### src/rtl/aes_round_ctrl_pkg.sv
// aes_pkg: shared constants, FSM encoding and byte-level helpers for the AES round controller
package aes_pkg;
  localparam int NR_DEF = 10;
  typedef enum logic [1:0] {IDLE = 2'd0, ROUND = 2'd1, DONE = 2'd2} fsm_t;
  function automatic int byte_idx(input int r, input int c);
    return 4 * c + r;
  endfunction
  function automatic logic [7:0] xtime(input logic [7:0] b);
    return {b[6:0], 1'b0} ^ (b[7] ? 8'h1b : 8'h00);
  endfunction
  function automatic logic [127:0] shiftrows(input logic [127:0] s);
    logic [127:0] o;
    o = '0;
    for (int c = 0; c < 4; c++)
      for (int r = 0; r < 4; r++)
        o[127-8*byte_idx(r, c) -: 8] = s[127-8*byte_idx(r, (c + r) % 4) -: 8];
    return o;
  endfunction
endpackage

### src/rtl/aes_round_ctrl_mixcolumns.sv
// aes_round_ctrl_mixcolumns: combinational AES MixColumns over four column-major columns
module aes_round_ctrl_mixcolumns
  import aes_pkg::*;
(
  input  logic [127:0] din,
  output logic [127:0] dout
);
  for (genvar c = 0; c < 4; c++) begin : g_col
    logic [7:0] a0, a1, a2, a3;
    assign {a0, a1, a2, a3} = din[127-32*c -: 32];
    assign dout[127-32*c -: 32] = {
      xtime(a0) ^ xtime(a1) ^ a1 ^ a2 ^ a3,
      a0 ^ xtime(a1) ^ xtime(a2) ^ a2 ^ a3,
      a0 ^ a1 ^ xtime(a2) ^ xtime(a3) ^ a3,
      xtime(a0) ^ a0 ^ a1 ^ a2 ^ xtime(a3)
    };
  end
endmodule

### src/rtl/aes_round_ctrl.sv
// aes_round_ctrl: iterative AES-128 round sequencer; AES_ROUND_CTRL_ABORT_EN adds an abort input
module aes_round_ctrl
  import aes_pkg::*;
#(
  parameter int NR = NR_DEF
) (
  input  logic         clk,
  input  logic         rst,
  input  logic         in_valid,
  output logic         in_ready,
  input  logic [127:0] plaintext,
  output logic [3:0]   rk_idx,
  input  logic [127:0] rk,
  output logic [127:0] sb_in,
  input  logic [127:0] sb_out,
  output logic         out_valid,
  input  logic         out_ready,
`ifdef AES_ROUND_CTRL_ABORT_EN
  input  logic         abort,
`endif
  output logic [127:0] ciphertext,
  output logic         busy
);
  fsm_t fsm, fsm_n;
  logic [127:0] st, st_n, sr, mc;
  logic [3:0] round, round_n;
  logic abort_hit;
`ifdef AES_ROUND_CTRL_ABORT_EN
  assign abort_hit = abort;
`else
  assign abort_hit = 1'b0;
`endif
  assign sr = shiftrows(sb_out);
  aes_round_ctrl_mixcolumns u_mc (.din(sr), .dout(mc));
  always_ff @(posedge clk) begin
    if (rst) begin
      fsm   <= IDLE;
      st    <= '0;
      round <= '0;
    end else begin
      fsm   <= fsm_n;
      st    <= st_n;
      round <= round_n;
    end
  end
  always_comb begin
    fsm_n   = fsm;
    st_n    = st;
    round_n = round;
    case (fsm)
      IDLE: if (in_valid && !abort_hit) begin
        st_n    = plaintext ^ rk;
        round_n = 4'd1;
        fsm_n   = ROUND;
      end
      ROUND: begin
        st_n    = (round < 4'(NR)) ? mc ^ rk : sr ^ rk;
        round_n = (round < 4'(NR)) ? round + 4'd1 : round;
        fsm_n   = (round < 4'(NR)) ? ROUND : DONE;
      end
      DONE: if (out_ready) begin
        fsm_n   = IDLE;
        round_n = '0;
      end
      default: fsm_n = IDLE;
    endcase
    // abort overrides everything outside IDLE and throws the block away
    if (abort_hit && fsm != IDLE) begin
      fsm_n   = IDLE;
      st_n    = '0;
      round_n = '0;
    end
  end
  assign in_ready   = fsm == IDLE;
  assign busy       = fsm != IDLE;
  assign out_valid  = fsm == DONE;
  assign rk_idx     = (fsm == ROUND) ? round : 4'd0;
  assign sb_in      = st;
  assign ciphertext = st;
endmodule

### config.mk
export PLATFORM = asap7
export DESIGN_NAME = aes_round_ctrl
export DESIGN_NICKNAME = d
export VERILOG_FILES = /design/src/rtl/aes_round_ctrl_pkg.sv /design/src/rtl/aes_round_ctrl_mixcolumns.sv /design/src/rtl/aes_round_ctrl.sv
export SDC_FILE = /design/constraint.sdc
export NUM_CORES = 1
export LEC_CHECK = 0
export ABC_CLOCK_PERIOD_IN_PS = 320
export BUFFER_PORTS_ARGS = -buffer_cell BUFx2_ASAP7_75t_R
export CAP_MARGIN = 20
export CORE_ASPECT_RATIO = 1.4
export CORE_MARGIN = 0.5
export CORE_UTILIZATION = 58
export CORNER = BC
export CTS_CLUSTER_DIAMETER = 40
export CTS_CLUSTER_SIZE = 20
export DETAILED_ROUTE_END_ITERATION = 10
export PLACE_DENSITY = 0.9
export REMOVE_ABC_BUFFERS = 1
export SLEW_MARGIN = 20
export SYNTH_ARGS = -nofsm -noshare
export SYNTH_HDL_FRONTEND = slang
export SYNTH_SLANG_ARGS = --single-unit
### constraint.sdc
# times in ps, capacitances in fF
create_clock -name clk -period 320 [get_ports clk]
set_clock_uncertainty 20 [all_clocks]
set_input_delay 64 -clock clk [delete_from_list [all_inputs] [get_ports clk]]
set_output_delay 64 -clock clk [all_outputs]
set_load 2 [all_outputs]
Word-level counts from Yosys, hierarchy flattened
Index checks and enable logic that the tools add are counted.
Widths: inputs -> output; s select.
{"block": "word_totals", "ram_bits": 0, "input_bits": 388, "latch_bits": 0, "register_bits": 134, "out_inout_bits": 263, "wordCells": 128, "romBits": 0, "memories": 0}
{"block": "op_classes", "n_bitwise": 83, "add_sub_neg": 1, "n_eq_ne": 5, "n_shift": 0, "reduce_logical": 7, "n_lt_le_gt_ge": 1, "muxes": 28, "mul": 0, "div": 0}
{"op": "$xor 8x8->8", "n": 79}
{"op": "$xor 128x128->128", "n": 3}
{"op": "$mux 128", "n": 2}
{"op": "$pmux 128 s2", "n": 1}
{"op": "$mux 5", "n": 16}
{"op": "$mux 4", "n": 4}
{"op": "$pmux 4 s3", "n": 1}
{"op": "$xor 8x5->8", "n": 1}
{"op": "$mux 2", "n": 3}
{"op": "$pmux 2 s3", "n": 1}
{"op": "$add 4x1->4 const B", "n": 1}
{"op": "$lt 4x4->1 const B", "n": 1}
{"op": "$ne 2x2->1 const B", "n": 2}
{"op": "$reduce_and 2->1", "n": 2}
{"op": "$reduce_and 4->1", "n": 1}
{"op": "$reduce_bool 2->1", "n": 2}
{"op": "$reduce_bool 3->1", "n": 1}
{"op": "$eq 2x1->1 const B", "n": 1}
{"op": "$eq 2x2->1 const B", "n": 1}
{"op": "$logic_not 2->1", "n": 1}
{"op": "$ne 2x1->1 const B", "n": 1}

Depth between registers and ports, before layout
Gate-level depths: netlist of run 1.
{"block": "logic_depth", "ltp_word": 9, "mapped_depth": 8, "mapped_depth_nobuf": 5}

Hierarchy
Synthesis of run 1 repeated with hierarchy kept, for this count alone.
{"block": "unflattened", "cells_unflattened": 1872, "area_unflattened_um2": 231.049}
{"mod": "aes_round_ctrl", "n_inst": 1, "seq_area_each_um2": 39.074, "cells_per_inst": 1431, "area_per_inst_um2": 159.491}
{"mod": "aes_round_ctrl_mixcolumns", "n_inst": 1, "seq_area_each_um2": 0.000, "cells_per_inst": 441, "area_per_inst_um2": 71.559}

Worst setup path after synthesis of run 1
No wires, ideal clock.
{"block": "synth_timing", "path_type": "input-to-reg", "startpoint": "input port sb_out[111]", "endpoint": "register st[63] (netlist: ciphertext[63])", "t_required_ps": 289.9, "path_buffers": 1, "setup_ps": 10.1, "t_arrival_ps": 214.4, "setup_slack_ps": 75.5, "cell_stages": 6, "cell_sequence": "BUFx2 -> XOR2x2 -> XNOR2x2 -> AND4x1 -> OR5x1 -> OA211x2"}
{"block": "synth_via", "elab_chain_len": 5}
{"item": "from (decl)", "line_no": "aes_round_ctrl.sv:15", "rtl": "input logic [127:0] sb_out,"}
{"item": "$xor 8x8->8 (2 in a row)", "line_no": "aes_round_ctrl_mixcolumns.sv:12", "rtl": "xtime(a0) ^ xtime(a1) ^ a1 ^ a2 ^ a3,"}
{"item": "$xor 128x128->128", "line_no": "aes_round_ctrl.sv:57", "rtl": "st_n = (round < 4'(NR)) ? mc ^ rk : sr ^ rk;"}
{"item": "$mux 128", "line_no": "aes_round_ctrl.sv:57"}
{"item": "$pmux 128 s2", "line_no": "aes_round_ctrl.sv:50", "rtl": "case (fsm)"}
{"item": "to (signal assigned)", "line_no": "aes_round_ctrl.sv:42", "rtl": "st <= st_n;"}
{"item": "to (decl)", "line_no": "aes_round_ctrl.sv:25", "rtl": "logic [127:0] st, st_n, sr, mc;"}
No other way between the ends.
A chain may end at the register's enable or synchronous reset.

Worst setup path in the final report of run 1
{"block": "layout_timing", "startpoint": "register fsm[1]", "endpoint": "output port rk_idx[2]"}
{"block": "layout_via", "elab_chain_len": 2}
{"item": "from (decl)", "line_no": "aes_round_ctrl.sv:24", "rtl": "fsm_t fsm, fsm_n;"}
{"item": "from (signal assigned)", "line_no": "aes_round_ctrl.sv:41", "rtl": "fsm <= fsm_n;"}
{"item": "$eq 2x1->1", "line_no": "aes_round_ctrl.sv:77", "rtl": "assign rk_idx = (fsm == ROUND) ? round : 4'd0;"}
{"item": "$mux 4", "line_no": "aes_round_ctrl.sv:77"}
{"item": "to (decl)", "line_no": "aes_round_ctrl.sv:12", "rtl": "output logic [3:0] rk_idx,"}
No other way between the ends.

==> impl_metrics.yaml, run 1 <==
pwr:
  peakVddDrop_mv: 6.16
  p_per_area_mw_per_mm2: 11700
  static-leakage-power_nw: 200
floorplan:
  floorplan.initialDensity: 0.588
  die_y_um: 25.8
  die_x_um: 18.7
  design.die.area_um2: 484
  pin_count: 651
  rows: 91
  core_um2: 434
sta:
  fin_ws_ps: -7.10
  finalHoldViolCount: 0
  final_max_slew_viol_count: 0
  holdWs_ps: 8.13
  setup_viol: 1
  maxSlewHeadroom: 0.323
  fin_crit_sh: 1.02
  min_period_ps: 327
  fmax_mhz: 3060
  grt_setup_unrepaired: "no"
  tightest_slew_ps: 217
  tns_ps: -7.10
logic_synthesis:
  ys.flop_type: "DFFHQNx1"
  synth_top_area_frac: 0.153
  synthTopCellsByArea: "DFFHQNx1 15%, XNOR2x2 14%, XOR2x2 8.9%"
  ys_seq_area_frac: 0.153
  syn_area_per_cell_um2: 0.120
  synthArstFlopShare: 0
  ys_types: 29
  synth_warnings: 1
  ys_seq_elements: 134
  synth_common_cells: "271 x BUFx2, 225 x AO21x1, 222 x XNOR2x2"
  synth_cells: 2127
  yosysTopAreaCell: "DFFHQNx1"
  syn_area_um2: 255
  synth_most_common_cell: "BUFx2"
cts:
  cts_resized: 0
  clk_latency_ps: 60
  path_clk_slew_ps: 11
  postCtsHoldBufs: 0
  cts-root-buf: "BUFx8"
  postCtsSetupRepairBufs: 0
  clockBufferDepth: 2
  htree_levels: 4
  clock_sinks: 134
  cts_buffers: 17
  cts_tree: "done"
routing:
  drtIter0Drc: 423
  ant_nets: 0
  wl_m3_um: 3800
  wl_m2_um: 2200
  wl_per_cell_um: 2.78
  drc_errors: 0
  dr.pass1.iters: 4
  dr_wl_m4_um: 1190
  wirelength_um: 7630
  vias: 23200
  viasPerCell: 8.47
global_routing:
  overflow: 0
  grt_pass1_vias: 22200
  track_usage: 0.185
  grt_start_max_net_pins: 92
  grt_pass1_wl_um: 11300
final_layout:
  stdcell_area_um2: 300
  fillCellCount: 2070
  num-nets-final: 2937
  drive_above_1_share: 0.521
  seqCellArea_um2: 39.1
  instances_no_fill: 2744
  synthToLayoutAreaGrowth_pct: 17.5
  multi_input_area_um2: 187
  diodes: 0
setup_path:
  worstSetupPathType: "reg -> out"
  crit_required_ps: 236
  worst-path-max-fanout: 69
  cp-start-kind: "register"
  critPathArrivalTime_ps: 243
  crit_path_end_kind: "primary output"
place:
  dp.cells: 2712
  io_buffer_count: 650
  hpwl_um: 5830
  globalplace.congestion: 0.618
  placed_area_um2: 292
run_status:
  status: "finished, violations left"
  failed_checks: "setup timing"
run:
  max-cap-violations: 0
worst_hold_path:
  hold_path.class: "in -> reg"
cells in the final DEF (no fill, tap or decap), types with 3 or more instances in the layout:
cell | Yosys | routed
OR5x1 | 80 | 80
BUFx6f | 8 | 25
BUFx2 | 271 | 654
AND3x1 | 51 | 50
XOR2x2 | 142 | 142
OA211x2 | 83 | 83
OR4x1 | 36 | 36
OA21x2 | 81 | 81
NAND2x1 | 88 | 87
XNOR2x2 | 222 | 222
INVx1 | 137 | 136
AND2x2 | 8 | 8
NOR2x1 | 83 | 83
AOI21x1 | 4 | 4
OR3x1 | 3 | 3
AND4x1 | 207 | 207
OAI21x1 | 3 | 3
NOR3x1 | 86 | 86
AOI211x1 | 94 | 94
OR2x2 | 46 | 46
AO21x1 | 225 | 224
BUFx16f | 0 | 16
BUFx24 | 0 | 4
DFFHQNx1 | 134 | 132
BUFx3 | 18 | 25
OR4x2 | 11 | 11
BUFx12 | 0 | 4
layout make-up:
cell class                 count  share of cell area
tap                          182              0.0177
inverter                     139              0.0205
clock buffer                  30              0.0269
timing repair buffer         701               0.179
clock inverter                 2            0.000583
multi-input combinational   1556               0.625
sequential                   134               0.130
final timing paths:
path	depth (start not counted)	from	slack [ps]	end
setup reg to reg	4	fsm[1]	32	ciphertext[111]
setup / recovery	3	fsm[1]	-7	rk_idx[2]
hold / removal	3	rk[55]	8	ciphertext[55]
hold reg to reg	2	ciphertext[108]	28	ciphertext[108]
report_power, final:
part	switching, mW	internal, mW
Sequential	0.0313	0.730
Clock	0.335	0.719
Combinational	0.797	0.908
Total	1.16	2.36
cell families after synthesis:
| logic type | synth area share |
|---|---|
| flops | 0.153 |
| xor+xnor | 0.229 |
| compound gates | 0.217 |
| buf+inv | 0.113 |
| simple gates | 0.289 |
per-layer routing:
metal  vias to the layer above  track usage  part of all wire
M1                        8358            -                 -
M2                       12000        0.376              0.29
M3                        2410        0.396              0.50
M4                         450       0.0557              0.16
M5                           4       0.0689             0.058
M6                           0            0                 0
M7                           -            0                 0
per-stage QoR:
step,total power [mW],util,setup slack [ps]
after floorplan,2.05,-,-704
after global placement,2.44,0.672,47.3
after detailed placement,2.47,0.672,47.7
after CTS,3.51,0.691,8.50
after global routing,3.59,0.691,0.746
final,3.52,0.691,-7.10
worst max-delay path: stages, from the launching register on:
cell      delay (ps)
DFFHQNx3          62
BUFx6f            25
AND3x1            34
BUFx2             17
sequential cells by signal, indices dropped and copies added (netlist names):
| name | count |
|---|---|
| ciphertext | 128 |
| fsm | 2 |
| round | 4 |
No activity file was read; power rests on OpenSTA's default activity.
==> run 2: changes to the inputs <==
PLACE_DENSITY = 0.95   (was 0.9)
==> run 2 against run 1 <==
  * The flow now finishes without violations
  * Routed wire length increased by 1.5%
  * Critical path depth increased by 1
  * Final cell count increased by 0.40%
  * Power decreased by 3.6%
  * Via count increased by 1.6%
  * Global-route usage increased by 0.16 points
  * Sequential share of layout area about the same
  * Non-clock buffer count increased by 11
  * Setup slack improved by 22 ps
  * Register-to-register slack got worse by 5 ps
  * Flip-flop and latch count unchanged
  * Clock power decreased by 13%
  * Critical path type unchanged
  * Largest cell class unchanged
==> impl_metrics.yaml, run 2 (synthesized netlist as in run 1, its figures left out) <==
routing:
  vias: 23600
  drc_errors: 0
  dr.pass1.iters: 6
  wl_m2_um: 2120
  wl_m3_um: 3880
  ant_nets: 0
  drtIter0Drc: 495
  wirelength_um: 7740
  dr_wl_m4_um: 1280
  viasPerCell: 8.57
  wl_per_cell_um: 2.81
final_layout:
  largest_reg_flops: 128
  utilization: 0.692
  stdcell_area_um2: 300
  num-nets-final: 2948
  synthToLayoutAreaGrowth_pct: 17.6
  diodes: 0
  multi_input_area_um2: 188
  drive_above_1_share: 0.524
  final_cell_mix: "652 x BUFx2, 224 x AO21x1, 222 x XNOR2x2, 207 x AND4x1, 142 x XOR2x2"
  fillCellCount: 1886
  seqCellArea_um2: 39.1
  layout_commonest_cell: "BUFx2"
cts:
  cts-root-buf: "BUFx8"
  cts_tree: "done"
  path_clk_slew_ps: 13
  clock_sinks: 134
  clockBufferDepth: 2
  cts_buffers: 17
  postCtsHoldBufs: 0
  htree_levels: 4
  clk_latency_ps: 60
sta:
  maxSlewHeadroom: 0.335
  min_period_ps: 305
  fin_crit_sh: 0.952
  tightest_slew_ps: 213
  final_max_slew_viol_count: 0
  grt_setup_unrepaired: "no"
  finalHoldViolCount: 0
  tns_ps: 0
  setup_viol: 0
  fmax_mhz: 3280
floorplan:
  pin_count: 651
  die_y_um: 25.8
  core_um2: 434
  design.die.area_um2: 484
  floorplan.initialDensity: 0.588
  rows: 91
  die_x_um: 18.7
pwr:
  p_int_mw: 2.21
  static-leakage-power_nw: 200
  power.share.sequential: 0.224
  peakVddDrop_mv: 5.76
  pwr-share-clk: 0.270
  switchingPower_mw: 1.19
  pwr-share-comb: 0.506
  p_sw_frac: 0.350
  p_per_area_mw_per_mm2: 11300
run:
  max-cap-violations: 0
global_routing:
  grt_pass1_vias: 22600
  grt_pass1_wl_um: 11500
  track_usage: 0.186
  grt_start_max_net_pins: 99
  overflow: 0
setup_path:
  worst-path-max-fanout: 98
  cp_cell_sequence: "BUFx12f -> NAND2x2 -> INVx1 -> BUFx2"
  critPathArrivalTime_ps: 221
  crit_path_end_kind: "primary output"
  rr_endpoint: "ciphertext[126]"
  r2r_cells: 5
  cpPeakStageDelay_ps: 58
  worstSetupPathType: "reg -> out"
  r2r_start: "fsm[0]"
  cp-start-kind: "register"
  crit_required_ps: 236
  crit_slowest_cell: "DFFHQNx3"
  reg2reg_slack_ps: 27
worst_hold_path:
  hold_path.class: "in -> reg"
  holdPathStages: 3
  hold_end: "ciphertext[7]"
  hold_start: "rk[7]"
place:
  placed_area_um2: 292
  io_buffer_count: 650
  globalplace.congestion: 0.616
  hpwl_um: 5910
run_status:
  status: "finished clean"
run 2: changes by cell type in the layout (fill, tap and decap cells not counted), sizes merged:
cell  delta
BUF      +5
INV      +6
run 2: area by class of cell:
type,count,share of cell area
Clock buffer,24,0.0209
Multi-Input combinational cell,1556,0.625
Timing Repair Buffer,712,0.183
Inverter,139,0.0205
Tap cell,182,0.0177
Sequential cell,134,0.130
Clock inverter,8,0.00253
run 2: how the worst max path moves through the flow:
stage / startpoint / endpoint / cells past startpoint
5_1_grt: fsm[1] / in_ready / 4
6_report: fsm[1] / in_ready / 4
3_5_place_dp: fsm[0] / ciphertext[113] / 6
4_1_cts: fsm[1] / in_ready / 4
3_3_place_gp: in_valid / round[2] / 7
2_1_floorplan: fsm[1] / ciphertext[0] / 3
run 2: timing repair:
action                     CTS  global route
gates cloned                 0             1
pin swaps                    0             2
resized for setup            2             7
setup endpoints to repair    2             5
setup buffers                0             9
run 2: metal layers:
layer / vias to the layer above / track usage / part of all wire
M3: 2641 / 0.402 / 0.50
M7: - / 0 / 0
M1: 8380 / - / -
M6: 6 / 0.00391 / 0.0019
M5: 6 / 0.0661 / 0.057
M4: 510 / 0.0562 / 0.17
M2: 12100 / 0.376 / 0.27
run 2: metrics by stage:
| step | power, mW | std cells | setup WS [ps] | hold slack, ps |
|---|---|---|---|---|
| after floorplan | 2.05 | 1829 | -704 | 25.7 |
| after global placement | 2.44 | 2713 | 50.1 | 27.1 |
| after detailed placement | 2.47 | 2713 | 44.6 | 27.3 |
| after CTS | 3.37 | 2745 | 0.451 | 5.32 |
| after global routing | 3.46 | 2755 | 8.11 | 6.02 |
| final | 3.39 | 2755 | 15.3 | 8.18 |
run 2: worst max-delay path, delay by kind of cell, from the launching register on:
kind                   cells  cell delay, ps
and+or+nand+nor            1              21
buffers and inverters      3              48
DFF                        1              58
run 2: power by group through the flow:
stage | sequential, mW | clock, mW | combinational (mW)
4_1_cts | 0.761 | 0.913 | 1.70
6_report | 0.761 | 0.915 | 1.72
3_3_place_gp | 0.776 | 0 | 1.67
2_1_floorplan | 0.776 | 0 | 1.28
3_5_place_dp | 0.777 | 0 | 1.69
5_1_grt | 0.763 | 0.935 | 1.76
==> run 3: changes to the inputs <==
BUFFER_PORTS_ARGS = unset   (was -buffer_cell BUFx2_ASAP7_75t_R)
CORE_AREA = 0.5 0.5 21.7 21.9   (was unset)
CORE_ASPECT_RATIO = unset   (was 1.4)
CORE_MARGIN = unset   (was 0.5)
CORE_UTILIZATION = unset   (was 58)
CTS_CLUSTER_SIZE = 25   (was 20)
DIE_AREA = 0 0 22.2 22.4   (was unset)
DONT_BUFFER_PORTS = 1   (was unset)
PLACE_DENSITY = 0.85   (was 0.95)
==> run 3 against run 2 <==
  * Power fell by 6.4%
  * Clock power up 5.2%
  * Flip-flop and latch count stayed put
  * Global-route usage down 1.1 points
  * Non-clock buffer count down 473
  * Die area grew 2.8%
  * Via count decreased by 9.0%
  * Critical endpoint unchanged
  * Largest cell class unchanged
==> impl_metrics.yaml, run 3 (synthesized netlist as in run 1, its figures left out) <==
setup_path:
  crit_path_end_kind: "primary output"
  worst-path-max-fanout: 55
  r2r_cells: 7
  critPathArrivalTime_ps: 221
  worstSetupPathType: "reg -> out"
  cp-start-kind: "register"
  crit_required_ps: 236
pwr:
  switchingPower_mw: 1.06
  peakVddDrop_mv: 7.07
  p_per_area_mw_per_mm2: 12000
  p_sw_frac: 0.332
  p_int_mw: 2.12
  pwr-share-clk: 0.303
  pwr-share-comb: 0.457
  static-leakage-power_nw: 178
  power.share.sequential: 0.240
run:
  max-cap-violations: 0
routing:
  viasPerCell: 9.52
  ant_nets: 0
  drtIter0Drc: 594
  vias: 21500
  wl_per_cell_um: 3.35
  dr.pass1.iters: 6
  wirelength_um: 7550
  drc_errors: 0
cts:
  path_clk_slew_ps: 10
  cts_buffers: 17
  clockBufferDepth: 2
  cts_tree: "done"
  htree_levels: 4
  cts-root-buf: "BUFx8"
  clk_latency_ps: 65
  postCtsSetupRepairBufs: 0
  clock_sinks: 134
final_layout:
  synthToLayoutAreaGrowth_pct: 3.60
  num-nets-final: 2475
  layout_commonest_cell: "AO21x1"
  utilization: 0.587
  drive_above_1_share: 0.417
  instances_no_fill: 2258
  final_cell_mix: "224 x AO21x1, 222 x XNOR2x2, 207 x AND4x1, 195 x BUFx2, 142 x XOR2x2"
  largest_reg_flops: 128
  diodes: 0
global_routing:
  grt_start_max_net_pins: 77
  track_usage: 0.176
  grt_pass1_wl_um: 10900
  overflow: 0
  grt_pass1_vias: 19400
sta:
  setup_viol: 0
  fin_crit_sh: 0.954
  finalHoldViolCount: 0
  maxSlewHeadroom: 0.374
  grt_setup_unrepaired: "no"
  min_period_ps: 305
  fmax_mhz: 3280
  final_max_slew_viol_count: 0
  tightest_slew_ps: 200
  tns_ps: 0
  fin_ws_ps: 14.7
run_status:
  status: "finished clean"
floorplan:
  die_x_um: 22.2
  design.die.area_um2: 497
  core_um2: 450
  die_y_um: 22.4
  pin_count: 651
  floorplan.initialDensity: 0.567
  rows: 79
place:
  pre_cts_ws_ps: 46.1
  globalplace.congestion: 0.618
  io_buffer_count: 0
  dp.cells: 2035
  hpwl_um: 5260
worst_hold_path:
  holdPathStages: 3
  hold_path.class: "in -> reg"
run 3: power groups by stage:
stage | logic [mW] | clock network, mW | registers [mW]
2_1_floorplan | 1.28 | 0 | 0.776
6_report | 1.45 | 0.963 | 0.761
3_5_place_dp | 1.36 | 0 | 0.776
3_3_place_gp | 1.34 | 0 | 0.776
5_1_grt | 1.49 | 0.989 | 0.763
4_1_cts | 1.43 | 0.962 | 0.761
run 3: repair_timing:
action,in CTS,in global routing
hold buffers,169,22
hold endpoints to repair,129,16
gates resized for setup,0,2
endpoints found under the setup margin,0,1
run 3: metrics by stage:
stage	instance area, µm²	hold WS, ps	power, mW
6_report	264	2.37	3.18
5_1_grt	264	-0.215	3.25
4_1_cts	263	0.0131	3.15
3_5_place_dp	243	27.1	2.14
3_3_place_gp	243	26.8	2.12
2_1_floorplan	233	25.7	2.05
run 3: cell type report:
class | count | area (µm²)
multi-input cells | 1556 | 188
fillers | 2016 | 186
flip-flops and latches | 134 | 39.1
repair buffers | 239 | 19.5
clock buffers | 28 | 7.09
inverters | 139 | 6.14
well taps | 158 | 4.61
clock inverters | 4 | 0.321
run 3: path summary, 6_finish.rpt:
check	from	endpoint	slack [ps]
max	fsm[0]	in_ready	15
min	plaintext[123]	ciphertext[123]	2
max reg2reg	round[1]	ciphertext[35]	33
min reg2reg	ciphertext[73]	ciphertext[73]	28
run 3: layer usage:
metal	GRT usage	wire length (µm)	vias to the layer above
M1	-	-	7434
M2	0.358	2110	11000
M3	0.351	3550	2512
M4	0.0901	1430	560
M5	0.0603	443	20
M6	0.00167	13	4
M7	0	0	-
run 3: critical path: stages (launching register included):
cell      delay [ps]
DFFHQNx2          45
BUFx3             54
NAND2x1           39
INVx1             16
